**src/rtl/mem_interface.sv**
```systemverilog
// Data-side memory responder: turns execute-unit load/store requests into single aligned
// word bus transactions and returns formatted load data as a one-cycle register write.
module mem_interface #(
  parameter int unsigned TIMEOUT_CYCLES = 16
) (
  input  logic        clk,
  input  logic        rst_n,
  input  logic        mem_req,
  input  logic        mem_write,
  input  logic [1:0]  mem_size,
  input  logic [31:0] memory_address,
  input  logic [31:0] store_data,
  input  logic [3:0]  load_rd,
  input  logic        mem_signed,
  input  logic        flush,
  output logic        stall_out,
  output logic        bus_valid,
  output logic        bus_we,
  output logic [31:0] bus_addr,
  output logic [3:0]  bus_be,
  output logic [31:0] bus_wdata,
  input  logic        bus_ready,
  input  logic [31:0] bus_rdata,
  input  logic        bus_error,
  output logic [31:0] reg_write_data,
  output logic [3:0]  reg_write_addr,
  output logic        reg_write_enable,
  output logic        data_abort
);

  localparam logic [7:0] TimeoutCnt = 8'(TIMEOUT_CYCLES);

  typedef enum logic [0:0] {StIdle, StBus} state_e;

  state_e      r_state;
  logic [7:0]  r_cnt;
  logic        r_kill;
  logic [1:0]  r_size;
  logic [1:0]  r_lo;
  logic        r_signed;
  logic [3:0]  r_rd;

  logic        w_timeout;
  logic        w_done;
  logic [3:0]  w_be;
  logic [31:0] w_wdata;
  logic [63:0] w_rot;
  logic [7:0]  w_byte;
  logic [15:0] w_half;
  logic [31:0] w_load;

  assign w_timeout = (r_state == StBus) && (r_cnt == TimeoutCnt);
  assign w_done    = bus_ready || bus_error || w_timeout;
  assign stall_out = ((r_state == StIdle) && mem_req && !flush) ||
                     ((r_state == StBus) && !w_done);

  // Lane enables and replicated write data for the incoming request.
  always_comb begin
    w_be    = 4'b1111;
    w_wdata = store_data;
    case (mem_size)
      2'b00: begin
        w_be    = 4'b0001 << memory_address[1:0];
        w_wdata = {4{store_data[7:0]}};
      end
      2'b01: begin
        w_be    = memory_address[1] ? 4'b1100 : 4'b0011;
        w_wdata = {2{store_data[15:0]}};
      end
      default: begin
        w_be    = 4'b1111;
        w_wdata = store_data;
      end
    endcase
  end

  // Word loads rotate right by the byte offset, matching ARM7 unaligned behaviour.
  assign w_rot  = {bus_rdata, bus_rdata} >> {r_lo, 3'b000};
  assign w_byte = bus_rdata[{r_lo, 3'b000} +: 8];
  assign w_half = r_lo[1] ? bus_rdata[31:16] : bus_rdata[15:0];

  always_comb begin
    w_load = w_rot[31:0];
    case (r_size)
      2'b00:   w_load = {{24{r_signed & w_byte[7]}}, w_byte};
      2'b01:   w_load = {{16{r_signed & w_half[15]}}, w_half};
      default: w_load = w_rot[31:0];
    endcase
  end

  always_ff @(posedge clk or negedge rst_n) begin
    if (!rst_n) begin
      r_state          <= StIdle;
      r_cnt            <= 8'd0;
      r_kill           <= 1'b0;
      r_size           <= 2'b00;
      r_lo             <= 2'b00;
      r_signed         <= 1'b0;
      r_rd             <= 4'd0;
      bus_valid        <= 1'b0;
      bus_we           <= 1'b0;
      bus_addr         <= 32'd0;
      bus_be           <= 4'd0;
      bus_wdata        <= 32'd0;
      reg_write_data   <= 32'd0;
      reg_write_addr   <= 4'd0;
      reg_write_enable <= 1'b0;
      data_abort       <= 1'b0;
    end else begin
      reg_write_enable <= 1'b0;
      data_abort       <= 1'b0;
      case (r_state)
        StIdle: begin
          if (mem_req && !flush) begin
            r_state   <= StBus;
            r_cnt     <= 8'd1;
            r_kill    <= 1'b0;
            r_size    <= mem_size;
            r_lo      <= memory_address[1:0];
            r_signed  <= mem_signed;
            r_rd      <= load_rd;
            bus_valid <= 1'b1;
            bus_we    <= mem_write;
            bus_addr  <= {memory_address[31:2], 2'b00};
            bus_be    <= w_be;
            bus_wdata <= w_wdata;
          end
        end
        StBus: begin
          if (w_done) begin
            r_state   <= StIdle;
            r_cnt     <= 8'd0;
            r_kill    <= 1'b0;
            bus_valid <= 1'b0;
            // A flush in the ending cycle also kills the result.
            if (!(r_kill || flush)) begin
              if (bus_error || !bus_ready) begin
                data_abort <= 1'b1;
              end else if (!bus_we) begin
                reg_write_enable <= 1'b1;
                reg_write_data   <= w_load;
                reg_write_addr   <= r_rd;
              end
            end
          end else begin
            r_cnt <= r_cnt + 8'd1;
            if (flush) r_kill <= 1'b1;
          end
        end
        default: r_state <= StIdle;
      endcase
    end
  end

endmodule
```
**config.mk**
```make
export PLATFORM = asap7
export DESIGN_NAME = mem_interface
export DESIGN_NICKNAME = d
export VERILOG_FILES = /design/src/rtl/mem_interface.sv
export SDC_FILE = /design/constraint.sdc
export NUM_CORES = 1
export LEC_CHECK = 0
export BUFFER_PORTS_ARGS = -buffer_cell BUFx2_ASAP7_75t_R
export CAP_MARGIN = 20
export CORE_MARGIN = 1.2
export CORE_UTILIZATION = 50
export CORNER = BC
export DETAILED_ROUTE_END_ITERATION = 8
export PLACE_DENSITY = 0.77
export SKIP_LAST_GASP = 1
export SLEW_MARGIN = 20
export SYNTH_ARGS = -nofsm -noshare
export SYNTH_HDL_FRONTEND = slang
export SYNTH_SLANG_ARGS = --single-unit
```
**constraint.sdc**
```tcl
# times in ps, capacitances in fF
create_clock -name clk -period 240 [get_ports clk]
set_input_delay 24 -clock clk [delete_from_list [all_inputs] [get_ports clk]]
set_output_delay 24 -clock clk [all_outputs]
set_load 10 [all_outputs]
```
### Word level (Yosys, flattened, before mapping)

Cells that the tools add are included.

* register bits after elaboration: 125
* bits in latches: 0
* memory bits (writable): 0
* bits in read-only memories: 0
* input port bits: 110
* output and inout port bits: 109
* word-level logic and storage cells: 78
* memories kept: 0

* add/sub/neg operators: 1
* $mul: 0
* divide/modulo/power cells: 0
* order comparisons: 0
* equal/unequal tests: 6
* shift-type cells: 3
* mux-type cells: 27
* bitwise gates (word level): 6
* reduce and logical (&&, ||, !) cells: 19

Operators by type and width (count)
* $pmux 32 s2: 2
* $shr 64x5->32: 1
* $shiftx 32x6->8: 1
* $mux 1: 16
* $mux 16: 1
* $mux 8: 2
* $pmux 8 s2: 1
* $add 8x1->8 const B: 1
* $eq 8x5->1 const B: 1
* $pmux 4 s2: 1
* $pmux 1 s2: 3
* $reduce_and 2->1: 3
* $logic_and 1x1->1: 5
* $logic_or 1x1->1: 5
* $reduce_and 5->1: 1
* $eq 2x1->1 const B: 2
* $logic_not 2->1: 2
* $mux 4: 1
* $ne 2x1->1 const B: 2
* $not 1->1: 4
* $shl 1x2->4 const A: 1
* $logic_not 1->1: 3
* $ne 3x2->1 const B: 1
* $and 1x1->1: 2

### Logic depth before layout (Yosys ltp)

Gate-level depths: netlist (run 1).

* depth in word-level cells: 6
* depth in mapped cells: 7
* gate-level depth less buffers: 5

### Worst setup path before layout (run 1)

No wires, ideal clock.

* kind: register to output
* start: register r_state
* end: output stall_out
* data arrival time: 190.3 ps
* required time: 216.0 ps
* setup slack: 25.7 ps
* cell stages (with the launch flop): 6
* path buffers: 1
* cells stage by stage: DFFASRHQNx1 -> INVx1 -> AND5x1 -> AOI211x1 -> BUFx2 -> OR2x2

* cells in the longest elaborated chain, start to end: 5
* elaborated cells on any way between the ends: 8
* classes of those cells: bitwise (1); reduce/logical (7)

Ends and longest elaborated chain
* start, declared: RTL line 35 `state_e r_state;`
* start signal, assigned: RTL line 93 `r_state <= StIdle;`
* start signal, assigned: RTL line 115 `r_state <= StBus;`
* start signal, assigned: RTL line 131 `r_state <= StIdle;`
* $logic_and 1x1->1: RTL line 52 `assign w_timeout = (r_state == StBus) && (r_cnt == TimeoutCnt);`
* $logic_or 1x1->1: RTL line 53 `assign w_done = bus_ready || bus_error || w_timeout;`
* $logic_not 1->1: RTL line 55 `((r_state == StBus) && !w_done);`
* $logic_and 1x1->1: RTL line 55
* $logic_or 1x1->1 (*): RTL line 54 `assign stall_out = ((r_state == StIdle) && mem_req && !flush) ||`
* end, declared: RTL line 16 `output logic stall_out,`

Every way passes the cells marked *; elsewhere a longest branch is shown, timed or not.

### Final worst setup path (run 1)

Ends and elaborated chain as after synthesis.

==> summary.md, run 1 <==
| Metric | Value |
|---|---|
| Status | completed |
| Fin cells | 1364 |
| Die Ht | 16.7 um |
| Clk Latency, worst-skew pair | 61 ps |
| Avg WL per Cell | 2.00 um |
| Final count of pins violating max slew | 0 |
| IO Port Bufs | 216 |
| H-Tree Depth | 4 |
| Top-area cell type share of the netlist area | 0.465 |
| Reg2reg start | r_state$_DFF_PN0_ |
| Crit path time final | 239 ps |
| Final worst-path cycle share | 0.994 |
| Rows | 52 |
| PnR worst setup slack | 1.50 ps |
| Routed WL | 2.73 mm |
| RR Endpoint | bus_wdata[26]$_DFFE_PN0P_ |
| Final net count | 1357 |
| CTS root buf | BUFx4 |
| Worst endpoint required time | 216 ps |
| Fmax | 4190 MHz |
| CTS tree | done |
| Drt via density | 6.62 |
| RSZ-0062 raised after global routing | yes |
| Initial core utilization | 0.511 |
| Routed length on M3 | 1.34 mm |
| Count of final setup violators | 0 |
| Critical Path Start | r_state$_DFF_PN0_ |
| Tot GR Track Use | 0.118 |
| DR pass1 iterations | 4 |
| Crit start category | flop |
| Core Area | 199 um^2 |
| CP Capture Type | output pin |
| Antenna diodes | 0 |
| Detail Route Antenna Nets | 0 |
| Clk sinks | 125 |
| Hold WS | 1.89 ps |
| Tot Pwr | 3450 uW |
| DR vias | 9027 |
| Die area | 278 um^2 |
| Top post-synthesis cells by area | DFFASRHQNx1 47%, AO21x1 12%, AND2x2 9.0% |
| Routed wl M4 | 384 um |
| Relative slew slack | 0.519 |
| Seq cells post-synth | 125 |
| Worst R2R Path Depth | 7 |
| Ys Warns | 1 |
| Largest net degree at the start of global routing | 62 |
| Post-synthesis compound-gate area fraction | 0.258 |
| Crit path to | stall_out |
| Residual DRC | 0 |
| Pwr Density | 24400 nW/um^2 |
| Final core utilization | 0.709 |
| Hold Path Class | primary input to flop |
| Cells after Synth | 772 |
| Vias in the first global route | 8478 |
| Post-synthesis simple-gate area fraction | 0.178 |
| Main combinational cell family by area after synthesis | compound AO/OA/AOI/OAI gates |
| Worst setup path category | flop to output pin |
| Layout cell share with drive strength beyond 1 | 0.475 |
| Post-synth cell types | 30 |
| Worst-margin pin slew | 154 ps |
| Max clock buf depth | 2 |
| 1st-iter DRT viols | 228 |
| Adder-cell share of the synthesized area | 0 |
| Gpl congestion | 0.551 |
| Register area share after synthesis | 0.465 |
| Post-DP HPWL | 1.82 mm |
| Area Growth Syn to Fin | 38.8% |
| Most common cell after layout, fill and taps aside | BUFx2 |
| CTS clk-pin slew, worst paths | 13 ps |
| R2r setup slk | 15 ps |
| Layout fillers | 1029 |
| Critical-path maximum fanout | 2 |
| Grt ovf | 0 |
| Mapped cell area | 102 um^2 |
| Post-synthesis xor/xnor area fraction | 0 |
| Peak supply drop | 7.53 mV |
| Arr. time, crit path | 215 ps |
| Static Leak | 0.0724 uW |
| Global-route wire length before repair | 4.27 mm |
| Final hold vios | 0 |
| Dpl cells | 1188 |
| Most frequent cells in the layout | 354 x BUFx2, 137 x INVx1, 137 x AO21x1 |
| Die Wd | 16.7 um |
| M2 WL | 895 um |
| Mean Syn Cell Area | 0.132 um^2 |
| Num CTS Buffers | 17 |
| Clock Skew | 3.78 ps |
| Pre-CTS WS | 29.8 ps |
| Leading area contributor after synthesis | DFFASRHQNx1 |
| I/O pin cnt | 219 |
| Max-cap viol count | 0 |
-- Yosys cell counts (all sizes together) --
library cell / count
AO21: 147
INV: 139
DFFASRHQN: 125
AND2: 105
BUF: 50
NAND2: 28
OA21: 23
OR3: 23
NOR2: 22
AO221: 18
AOI21: 16
OA211: 13
OR2: 13
AO32: 9
AO222: 8
OA22: 8
AOI22: 7
AND3: 5
AND4: 4
AND5: 3
AOI211: 1
OAI21: 1
OR4: 1
OR5: 1
TIEHI: 1
TIELO: 1
-- how the worst min path moves through the flow --
| stage | depth (start not counted) | slack (ps) | start | endpoint |
|---|---|---|---|---|
| 5_1_grt | 4 | 0.6 | store_data[4] | bus_wdata[4]$_DFFE_PN0P_ |
| 3_3_place_gp | 1 | 38 | reg_write_data[4]$_DFFE_PN0P_ | reg_write_data[4]$_DFFE_PN0P_ |
| 6_report | 4 | 2 | store_data[14] | bus_wdata[14]$_DFFE_PN0P_ |
| 3_5_place_dp | 1 | 39 | reg_write_data[4]$_DFFE_PN0P_ | reg_write_data[4]$_DFFE_PN0P_ |
| 4_1_cts | 4 | 0.1 | bus_ready | r_state$_DFF_PN0_ |
| 2_1_floorplan | 0 | 7 | rst_n | bus_addr[10]$_DFFE_PN0P_ |
-- critical path, cell delays in order, from the launching register on --
cell	delay, ps
DFFASRHQNx1	42
BUFx3	17
INVx2	6
AND5x1	31
AOI211x1	16
OR2x2	22
BUFx6f	16
-- routing by layer --
metal  track usage  part of all wire  vias to the layer above
M7               0                 0                        -
M2           0.251              0.33                     4769
M4          0.0507              0.14                      124
M6               0                 0                        0
M5          0.0330             0.038                        0
M3           0.242              0.49                      767
M1               -                 -                     3367
-- kinds of logic after synthesis --
kind of cell | Yosys count
AOI/OAI and AO/OA | 251
and+or+nand+nor | 205
buffers and inverters | 189
DFF | 125
other | 2
-- sequential cells by signal (all words and copies together), names as in the netlist --
| register | count |
|---|---|
| bus_be | 4 |
| r_lo | 2 |
| bus_addr | 30 |
| r_kill | 1 |
| reg_write_data | 32 |
| r_cnt | 8 |
| bus_valid | 1 |
| r_size | 2 |
| data_abort | 1 |
| bus_wdata | 32 |
| r_signed | 1 |
| r_state | 1 |
| r_rd | 4 |
| reg_write_addr | 4 |
| bus_we | 1 |
| reg_write_enable | 1 |
-- where the power goes --
group | internal (uW) | total [uW] | switching [uW] | leakage, uW
Clock | 459 | 856 | 397 | 0.00456
Combinational | 555 | 1580 | 1030 | 0.0533
Sequential | 916 | 1010 | 97.5 | 0.0146
Total | 1930 | 3450 | 1520 | 0.0724
-- final cells by class --
cell class | instances | area (um^2) | area share
tap | 104 | 3.03 | 0.0214
inverter | 139 | 6.14 | 0.0434
sequential | 125 | 47.4 | 0.335
multi-input combinational | 456 | 44.6 | 0.315
clock buffer | 18 | 3.54 | 0.0251
clock inverter | 14 | 2.55 | 0.0180
timing repair buffer | 381 | 28.6 | 0.203
tie | 127 | 5.55 | 0.0393
-- through the flow --
| step | TNS, ps | cell area [um^2] |
|---|---|---|
| 2_1_floorplan | 0 | 107 |
| 3_3_place_gp | 0 | 125 |
| 3_5_place_dp | 0 | 125 |
| 4_1_cts | -0.746 | 141 |
| 5_1_grt | -4.74 | 141 |
| 6_report | 0 | 141 |
-- repair_timing --
action | CTS | global route
setup endpoints to repair | 1 | 1
pin swaps | 1 | 1
hold endpoints to repair | 116 | 7
hold buffers | 139 | 1
setup buffers | 4 | 0
gates resized for setup | 5 | 0
No activity file was read; power rests on OpenSTA's default activity.
==> run 2: changes to the inputs <==
--- a/config.mk
+++ b/config.mk
@@ -5,13 +5,14 @@
 export SDC_FILE = /design/constraint.sdc
 export NUM_CORES = 1
 export LEC_CHECK = 0
-export BUFFER_PORTS_ARGS = -buffer_cell BUFx2_ASAP7_75t_R
 export CAP_MARGIN = 20
 export CORE_MARGIN = 1.2
 export CORE_UTILIZATION = 50
 export CORNER = BC
+export CTS_CLUSTER_DIAMETER = 5
 export DETAILED_ROUTE_END_ITERATION = 8
-export PLACE_DENSITY = 0.77
+export DONT_BUFFER_PORTS = 1
+export PLACE_DENSITY = 0.68
 export SKIP_LAST_GASP = 1
 export SLEW_MARGIN = 20
 export SYNTH_ARGS = -nofsm -noshare
==> summary.md, run 2 (synthesis results as in run 1) <==
| Metric | Value |
|---|---|
| Status | completed |
| Fin area | 134 um^2 (-5.2%) |
| CTS tree | done |
| RR Endpoint | reg_write_data[22]$_DFFE_PN0P_ |
| I/O pin cnt | 219 (unchanged) |
| Hold Path Class | primary input to flop |
| Hold WS | 1.84 ps (-0.0410 ps) |
| Count of final setup violators | 0 (unchanged) |
| Fin cells | 1266 (-7.2%) |
| Max clock buf depth | 2 (unchanged) |
| Clk Latency, worst-skew pair | 62 ps (about the same) |
| Initial core utilization | 0.511 (unchanged) |
| Worst endpoint required time | 296 ps (+80 ps) |
| IO Port Bufs | 0 (-100%) |
| Hold path depth | 4 (unchanged) |
| CP Capture Type | flop |
| Worst R2R Path Depth | 7 (unchanged) |
| Worst-margin pin slew | 136 ps (-18.2 ps) |
| Hold Crit Start | store_data[15] |
| Final hold vios | 0 (unchanged) |
| Final net count | 1259 (-7.2%) |
| Routed length on M3 | 1.36 mm (+1.4%) |
| CTS root buf | BUFx4 |
| Final count of pins violating max slew | 0 (unchanged) |
| Fmax | 4200 MHz (+0.26%) |
| Core Area | 199 um^2 (unchanged) |
| Top Registers | bus_wdata x32, reg_write_data x32, bus_addr x30 |
| Post-DP HPWL | 1.74 mm (-4.4%) |
| Clk sinks | 125 (unchanged) |
| Post-DP Area | 108 um^2 (-13%) |
| CTS clk-pin slew, worst paths | 13 ps (about the same) |
| Reg2reg start | r_state$_DFF_PN0_ |
| Global-route wire length before repair | 4.08 mm (-4.5%) |
| Vias in the first global route | 7949 (-6.2%) |
| Num CTS Buffers | 17 (unchanged) |
| Die area | 278 um^2 (unchanged) |
| Arr. time, crit path | 294 ps (+79 ps) |
| Relative slew slack | 0.576 (+0.0568) |
| Antenna diodes | 0 (unchanged) |
| Hold Path End | bus_wdata[15]$_DFFE_PN0P_ |
| Grt ovf | 0 (unchanged) |
| 1st-iter DRT viols | 192 (-16%) |
| H-Tree Depth | 4 (unchanged) |
| Max-cap viol count | 0 (unchanged) |
| M2 WL | 840 um (-6.1%) |
| Clock Skew | 3.76 ps (-0.0207 ps) |
| Rows | 52 (unchanged) |
| Tot GR Track Use | 0.113 (-0.00478) |
| Layout fillers | 969 (-5.8%) |
| Gpl congestion | 0.554 (+0.54%) |
| Final worst-path cycle share | 0.991 (-0.00255) |
| DR pass1 iterations | 4 (unchanged) |
| Pwr Density | 24600 nW/um^2 (+0.65%) |
| Peak supply drop | 7.00 mV (-7.0%) |
| Residual DRC | 0 (unchanged) |
| Dpl cells | 970 (-18%) |
| Routed WL | 2.74 mm (+0.37%) |
| R2r setup slk | 2 ps (-13 ps) |
| Avg WL per Cell | 2.16 um (+8.1%) |
| DR vias | 8713 (-3.5%) |
| Worst setup path category | flop to flop |
| Crit start category | flop |
| Crit path time final | 238 ps (-0.612 ps) |
| Most frequent cells in the layout | 257 x BUFx2, 137 x INVx1, 137 x AO21x1 |
| Setup TNS | 0 ps (unchanged) |
| Largest net degree at the start of global routing | 96 (+55%) |
| Die Wd | 16.7 um (unchanged) |
| Tot Pwr | 3290 uW (-4.6%) |
| Drt via density | 6.88 (+4.0%) |
| Routed wl M4 | 378 um (-1.6%) |
| Static Leak | 0.0689 uW (-4.8%) |
| Detail Route Antenna Nets | 0 (unchanged) |
| Critical-path maximum fanout | 47 (+45) |
| Area Growth Syn to Fin | 31.5% |
| Most common cell after layout, fill and taps aside | BUFx2 |
| Layout cell share with drive strength beyond 1 | 0.431 (-0.0434) |
| Die Ht | 16.7 um (unchanged) |
[run 2: changes by cell type in the layout (fill, tap and decap cells not counted), sizes merged]
cell | before | now
BUF | 399 | 301
CKINVDC | 5 | 3
INV | 148 | 150
[run 2: per-layer routing]
layer	vias up	track usage	share of wire
M7	-	0	0
M5	0	0.0387	0.057
M6	0	0	0
M1	3171	-	-
M4	145	0.0571	0.14
M2	4638	0.223	0.31
M3	759	0.236	0.50
[run 2: through the flow]
step | utilization | worst slack [ps]
after detailed placement | 0.544 | 34.3
final | 0.672 | 2.11
after global routing | 0.672 | -2.39
after CTS | 0.649 | 2.36
after global placement | 0.544 | 37.2
after floorplan | - | 25.7
[run 2: what timing repair did]
action	in CTS	in global routing
setup endpoints to repair	1	1
setup buffers	4	2
pin swaps	0	1
hold endpoints to repair	245	60
hold buffers	204	53
[run 2: power breakdown]
group / leakage [uW] / switching (uW) / internal (uW) / total (uW)
Combinational: 0.0501 / 995 / 464 / 1460
Sequential: 0.0146 / 101 / 917 / 1020
Clock: 0.00427 / 377 / 439 / 816
Total: 0.0689 / 1470 / 1820 / 3290
[run 2: worst max-delay path by stage]
stage,startpoint,to,cells past startpoint
3_3_place_gp,r_state$_DFF_PN0_,reg_write_data[22]$_DFFE_PN0P_,5
6_report,r_state$_DFF_PN0_,reg_write_data[22]$_DFFE_PN0P_,7
5_1_grt,r_state$_DFF_PN0_,stall_out,5
2_1_floorplan,r_state$_DFF_PN0_,stall_out,5
3_5_place_dp,r_state$_DFF_PN0_,r_cnt[1]$_DFFE_PN0P_,7
4_1_cts,r_state$_DFF_PN0_,stall_out,5
[run 2: layout make-up]
type,count,area (um^2),share of cell area
clock buffers,18,3.44,0.0257
repair buffers,283,21.6,0.161
tie cells,127,5.55,0.0415
well taps,104,3.03,0.0226
multi-input cells,456,44.8,0.335
flip-flops and latches,125,47.4,0.354
clock inverters,14,1.95,0.0146
inverters,139,6.15,0.0459
[run 2: critical path, stage by stage (launching register included)]
cell         delay (ps)
DFFASRHQNx1          43
BUFx3                16
OR2x2                18
OR5x2                47
BUFx6f               30
AO221x1              32
BUFx2                14
AO21x2               16
==> run 3: changes to the inputs <==
--- a/config.mk
+++ b/config.mk
@@ -6,13 +6,15 @@
 export NUM_CORES = 1
 export LEC_CHECK = 0
 export CAP_MARGIN = 20
+export CELL_PAD_IN_SITES_DETAIL_PLACEMENT = 2
+export CELL_PAD_IN_SITES_GLOBAL_PLACEMENT = 2
 export CORE_MARGIN = 1.2
-export CORE_UTILIZATION = 50
+export CORE_UTILIZATION = 40
 export CORNER = BC
 export CTS_CLUSTER_DIAMETER = 5
 export DETAILED_ROUTE_END_ITERATION = 8
 export DONT_BUFFER_PORTS = 1
-export PLACE_DENSITY = 0.68
+export PLACE_DENSITY_LB_ADDON = 0.1
 export SKIP_LAST_GASP = 1
 export SLEW_MARGIN = 20
 export SYNTH_ARGS = -nofsm -noshare
==> summary.md, run 3 (synthesis results as in run 1) <==
| Metric | Value |
|---|---|
| Final net count | 1254 (-0.40%) |
| Static Leak | 0.0688 uW (-0.22%) |
| CTS root buf | BUFx4 |
| Vias in the first global route | 8728 (+9.8%) |
| Count of final setup violators | 0 (unchanged) |
| Die area | 337 um^2 (+21%) |
| CP Capture Type | output pin |
| Avg WL per Cell | 2.88 um (+33%) |
| Register Area | 47.4 um^2 (unchanged) |
| Detail Route Antenna Nets | 0 (unchanged) |
| RR Endpoint | reg_write_data[18]$_DFFE_PN0P_ |
| Clock Skew | 3.77 ps (+0.00965 ps) |
| CP cell instances | AND2x2 -> AND5x1 -> AOI211x1 -> OR2x6 |
| Hold WS | 2.38 ps (+0.538 ps) |
| IO Port Bufs | 0 (unchanged) |
| Pwr Density | 25100 nW/um^2 (+2.2%) |
| Routed length on M3 | 1.92 mm (+41%) |
| Residual DRC | 0 (unchanged) |
| Rows | 58 (+12%) |
| Max incr delay on CP | 48 ps (about the same) |
| Die Ht | 18.4 um (+10%) |
| Hold path depth | 5 (+1) |
| Initial core utilization | 0.410 (-0.101) |
| DR pass1 iterations | 4 (unchanged) |
| I/O pin cnt | 219 (unchanged) |
| Num CTS Buffers | 17 (unchanged) |
| Top Registers | bus_wdata x32, reg_write_data x32, bus_addr x30 |
| Final hold vios | 0 (unchanged) |
| H-Tree Depth | 4 (unchanged) |
| Hold Crit Start | bus_rdata[26] |
| Layout fillers | 1780 (+84%) |
| Setup TNS | 0 ps (unchanged) |
| Global-route wire length before repair | 5.15 mm (+26%) |
| Peak supply drop | 8.88 mV (+27%) |
| Worst setup path category | flop to output pin |
| Post-DP HPWL | 2.07 mm (+19%) |
| Layout cell share with drive strength beyond 1 | 0.427 (-0.00419) |
| Routed wl M4 | 383 um (+1.3%) |
| R2r setup slk | 8 ps (+6 ps) |
| 1st-iter DRT viols | 160 (-17%) |
| Reg2reg start | r_state$_DFF_PN0_ |
| Multi-input gate area | 44.6 um^2 (-0.39%) |
| Max clock buf depth | 2 (unchanged) |
| CP max-delay cell | DFFASRHQNx1 |
| Tot GR Track Use | 0.122 (+0.00872) |
| Die Wd | 18.4 um (+10%) |
| Core Area | 249 um^2 (+25%) |
| CTS tree | done |
| Final count of pins violating max slew | 0 (unchanged) |
| Largest net degree at the start of global routing | 98 (+2.1%) |
| Worst-margin pin slew | 274 ps (+138 ps) |
| Hold Path End | reg_write_data[2]$_DFFE_PN0P_ |
| DR vias | 9057 (+3.9%) |
| Clk Latency, worst-skew pair | 62 ps (about the same) |
| Gpl congestion | 0.557 (+0.45%) |
| Drt via density | 7.11 (+3.4%) |
| Relative slew slack | 0.145 (-0.431) |
| RSZ-0062 raised after global routing | no |
| Most frequent cells in the layout | 253 x BUFx2, 138 x INVx1, 137 x AO21x1 |
| Antenna diodes | 0 (unchanged) |
| Arr. time, crit path | 208 ps (-86 ps) |
| Max-cap viol count | 0 (unchanged) |
| Status | completed |
| Crit start category | flop |
| Final worst-path cycle share | 0.968 (-0.0237) |
| Hold Path Class | primary input to flop |
| Worst R2R Path Depth | 6 (-1) |
| Clk sinks | 125 (unchanged) |
| Crit path time final | 232 ps (-5.68 ps) |
| Worst endpoint required time | 216 ps (-80 ps) |
| Fmax | 4310 MHz (+2.4%) |
| M2 WL | 1.17 mm (+39%) |
| Most common cell after layout, fill and taps aside | BUFx2 |
| Grt ovf | 0 (unchanged) |
| Area Growth Syn to Fin | 31.0% |
| CTS clk-pin slew, worst paths | 14 ps (about the same) |
| Critical-path maximum fanout | 4 (-91%) |
| Routed WL | 3.66 mm (+34%) |
-- run 3: critical path: cells and delay by family (launching register included) --
kind             cells  cell delay [ps]
flip-flops           1               48
AO/OA/AOI/OAI        1               18
AND/OR/NAND/NOR      3               77
-- run 3: how the worst max path moves through the flow --
stage,startpoint,endpoint,slack [ps],depth (start not counted)
6_report,r_cnt[6]$_DFFE_PN0P_,stall_out,8,4
3_3_place_gp,r_state$_DFF_PN0_,reg_write_data[27]$_DFFE_PN0P_,34,5
2_1_floorplan,r_state$_DFF_PN0_,stall_out,26,5
3_5_place_dp,r_state$_DFF_PN0_,reg_write_data[27]$_DFFE_PN0P_,31,5
5_1_grt,r_cnt[6]$_DFFE_PN0P_,stall_out,0.9,4
4_1_cts,r_cnt[5]$_DFFE_PN0P_,stall_out,2,4
-- run 3: per-stage QoR --
stage          cell area [um^2]  std cells   util  setup WS (ps)  total power [uW]
6_report                    133       1273  0.537           7.79              3350
5_1_grt                     133       1273  0.537          0.930              3440
4_1_cts                     130       1224  0.522           1.91              3310
3_5_place_dp                109        985  0.439           31.3              2320
3_3_place_gp                109        985  0.439           34.0              2310
2_1_floorplan               107        897      -           25.7              2210
-- run 3: timing repair --
item,in CTS,in global routing
hold endpoints to repair,244,49
hold buffers,206,46
pin swaps,0,1
setup buffers,1,3
endpoints found under the setup margin,1,1
-- run 3: power by group --
| part | switching (uW) | internal (uW) |
|---|---|---|
| combinational | 1020 | 459 |
| clock | 398 | 443 |
| sequential | 111 | 917 |
-- run 3: layout make-up --
class,count,area share
repair buffers,278,0.158
tie cells,127,0.0416
well taps,116,0.0253
inverters,139,0.0459
clock inverters,13,0.0129
flip-flops and latches,125,0.355
clock buffers,19,0.0263
multi-input cells,456,0.334
-- run 3: layer usage --
layer  share of wire  global-route usage
M2              0.32               0.229
M3              0.52               0.269
M4              0.10              0.0539
M5             0.053              0.0407
M6                 0                   0
M7                 0                   0
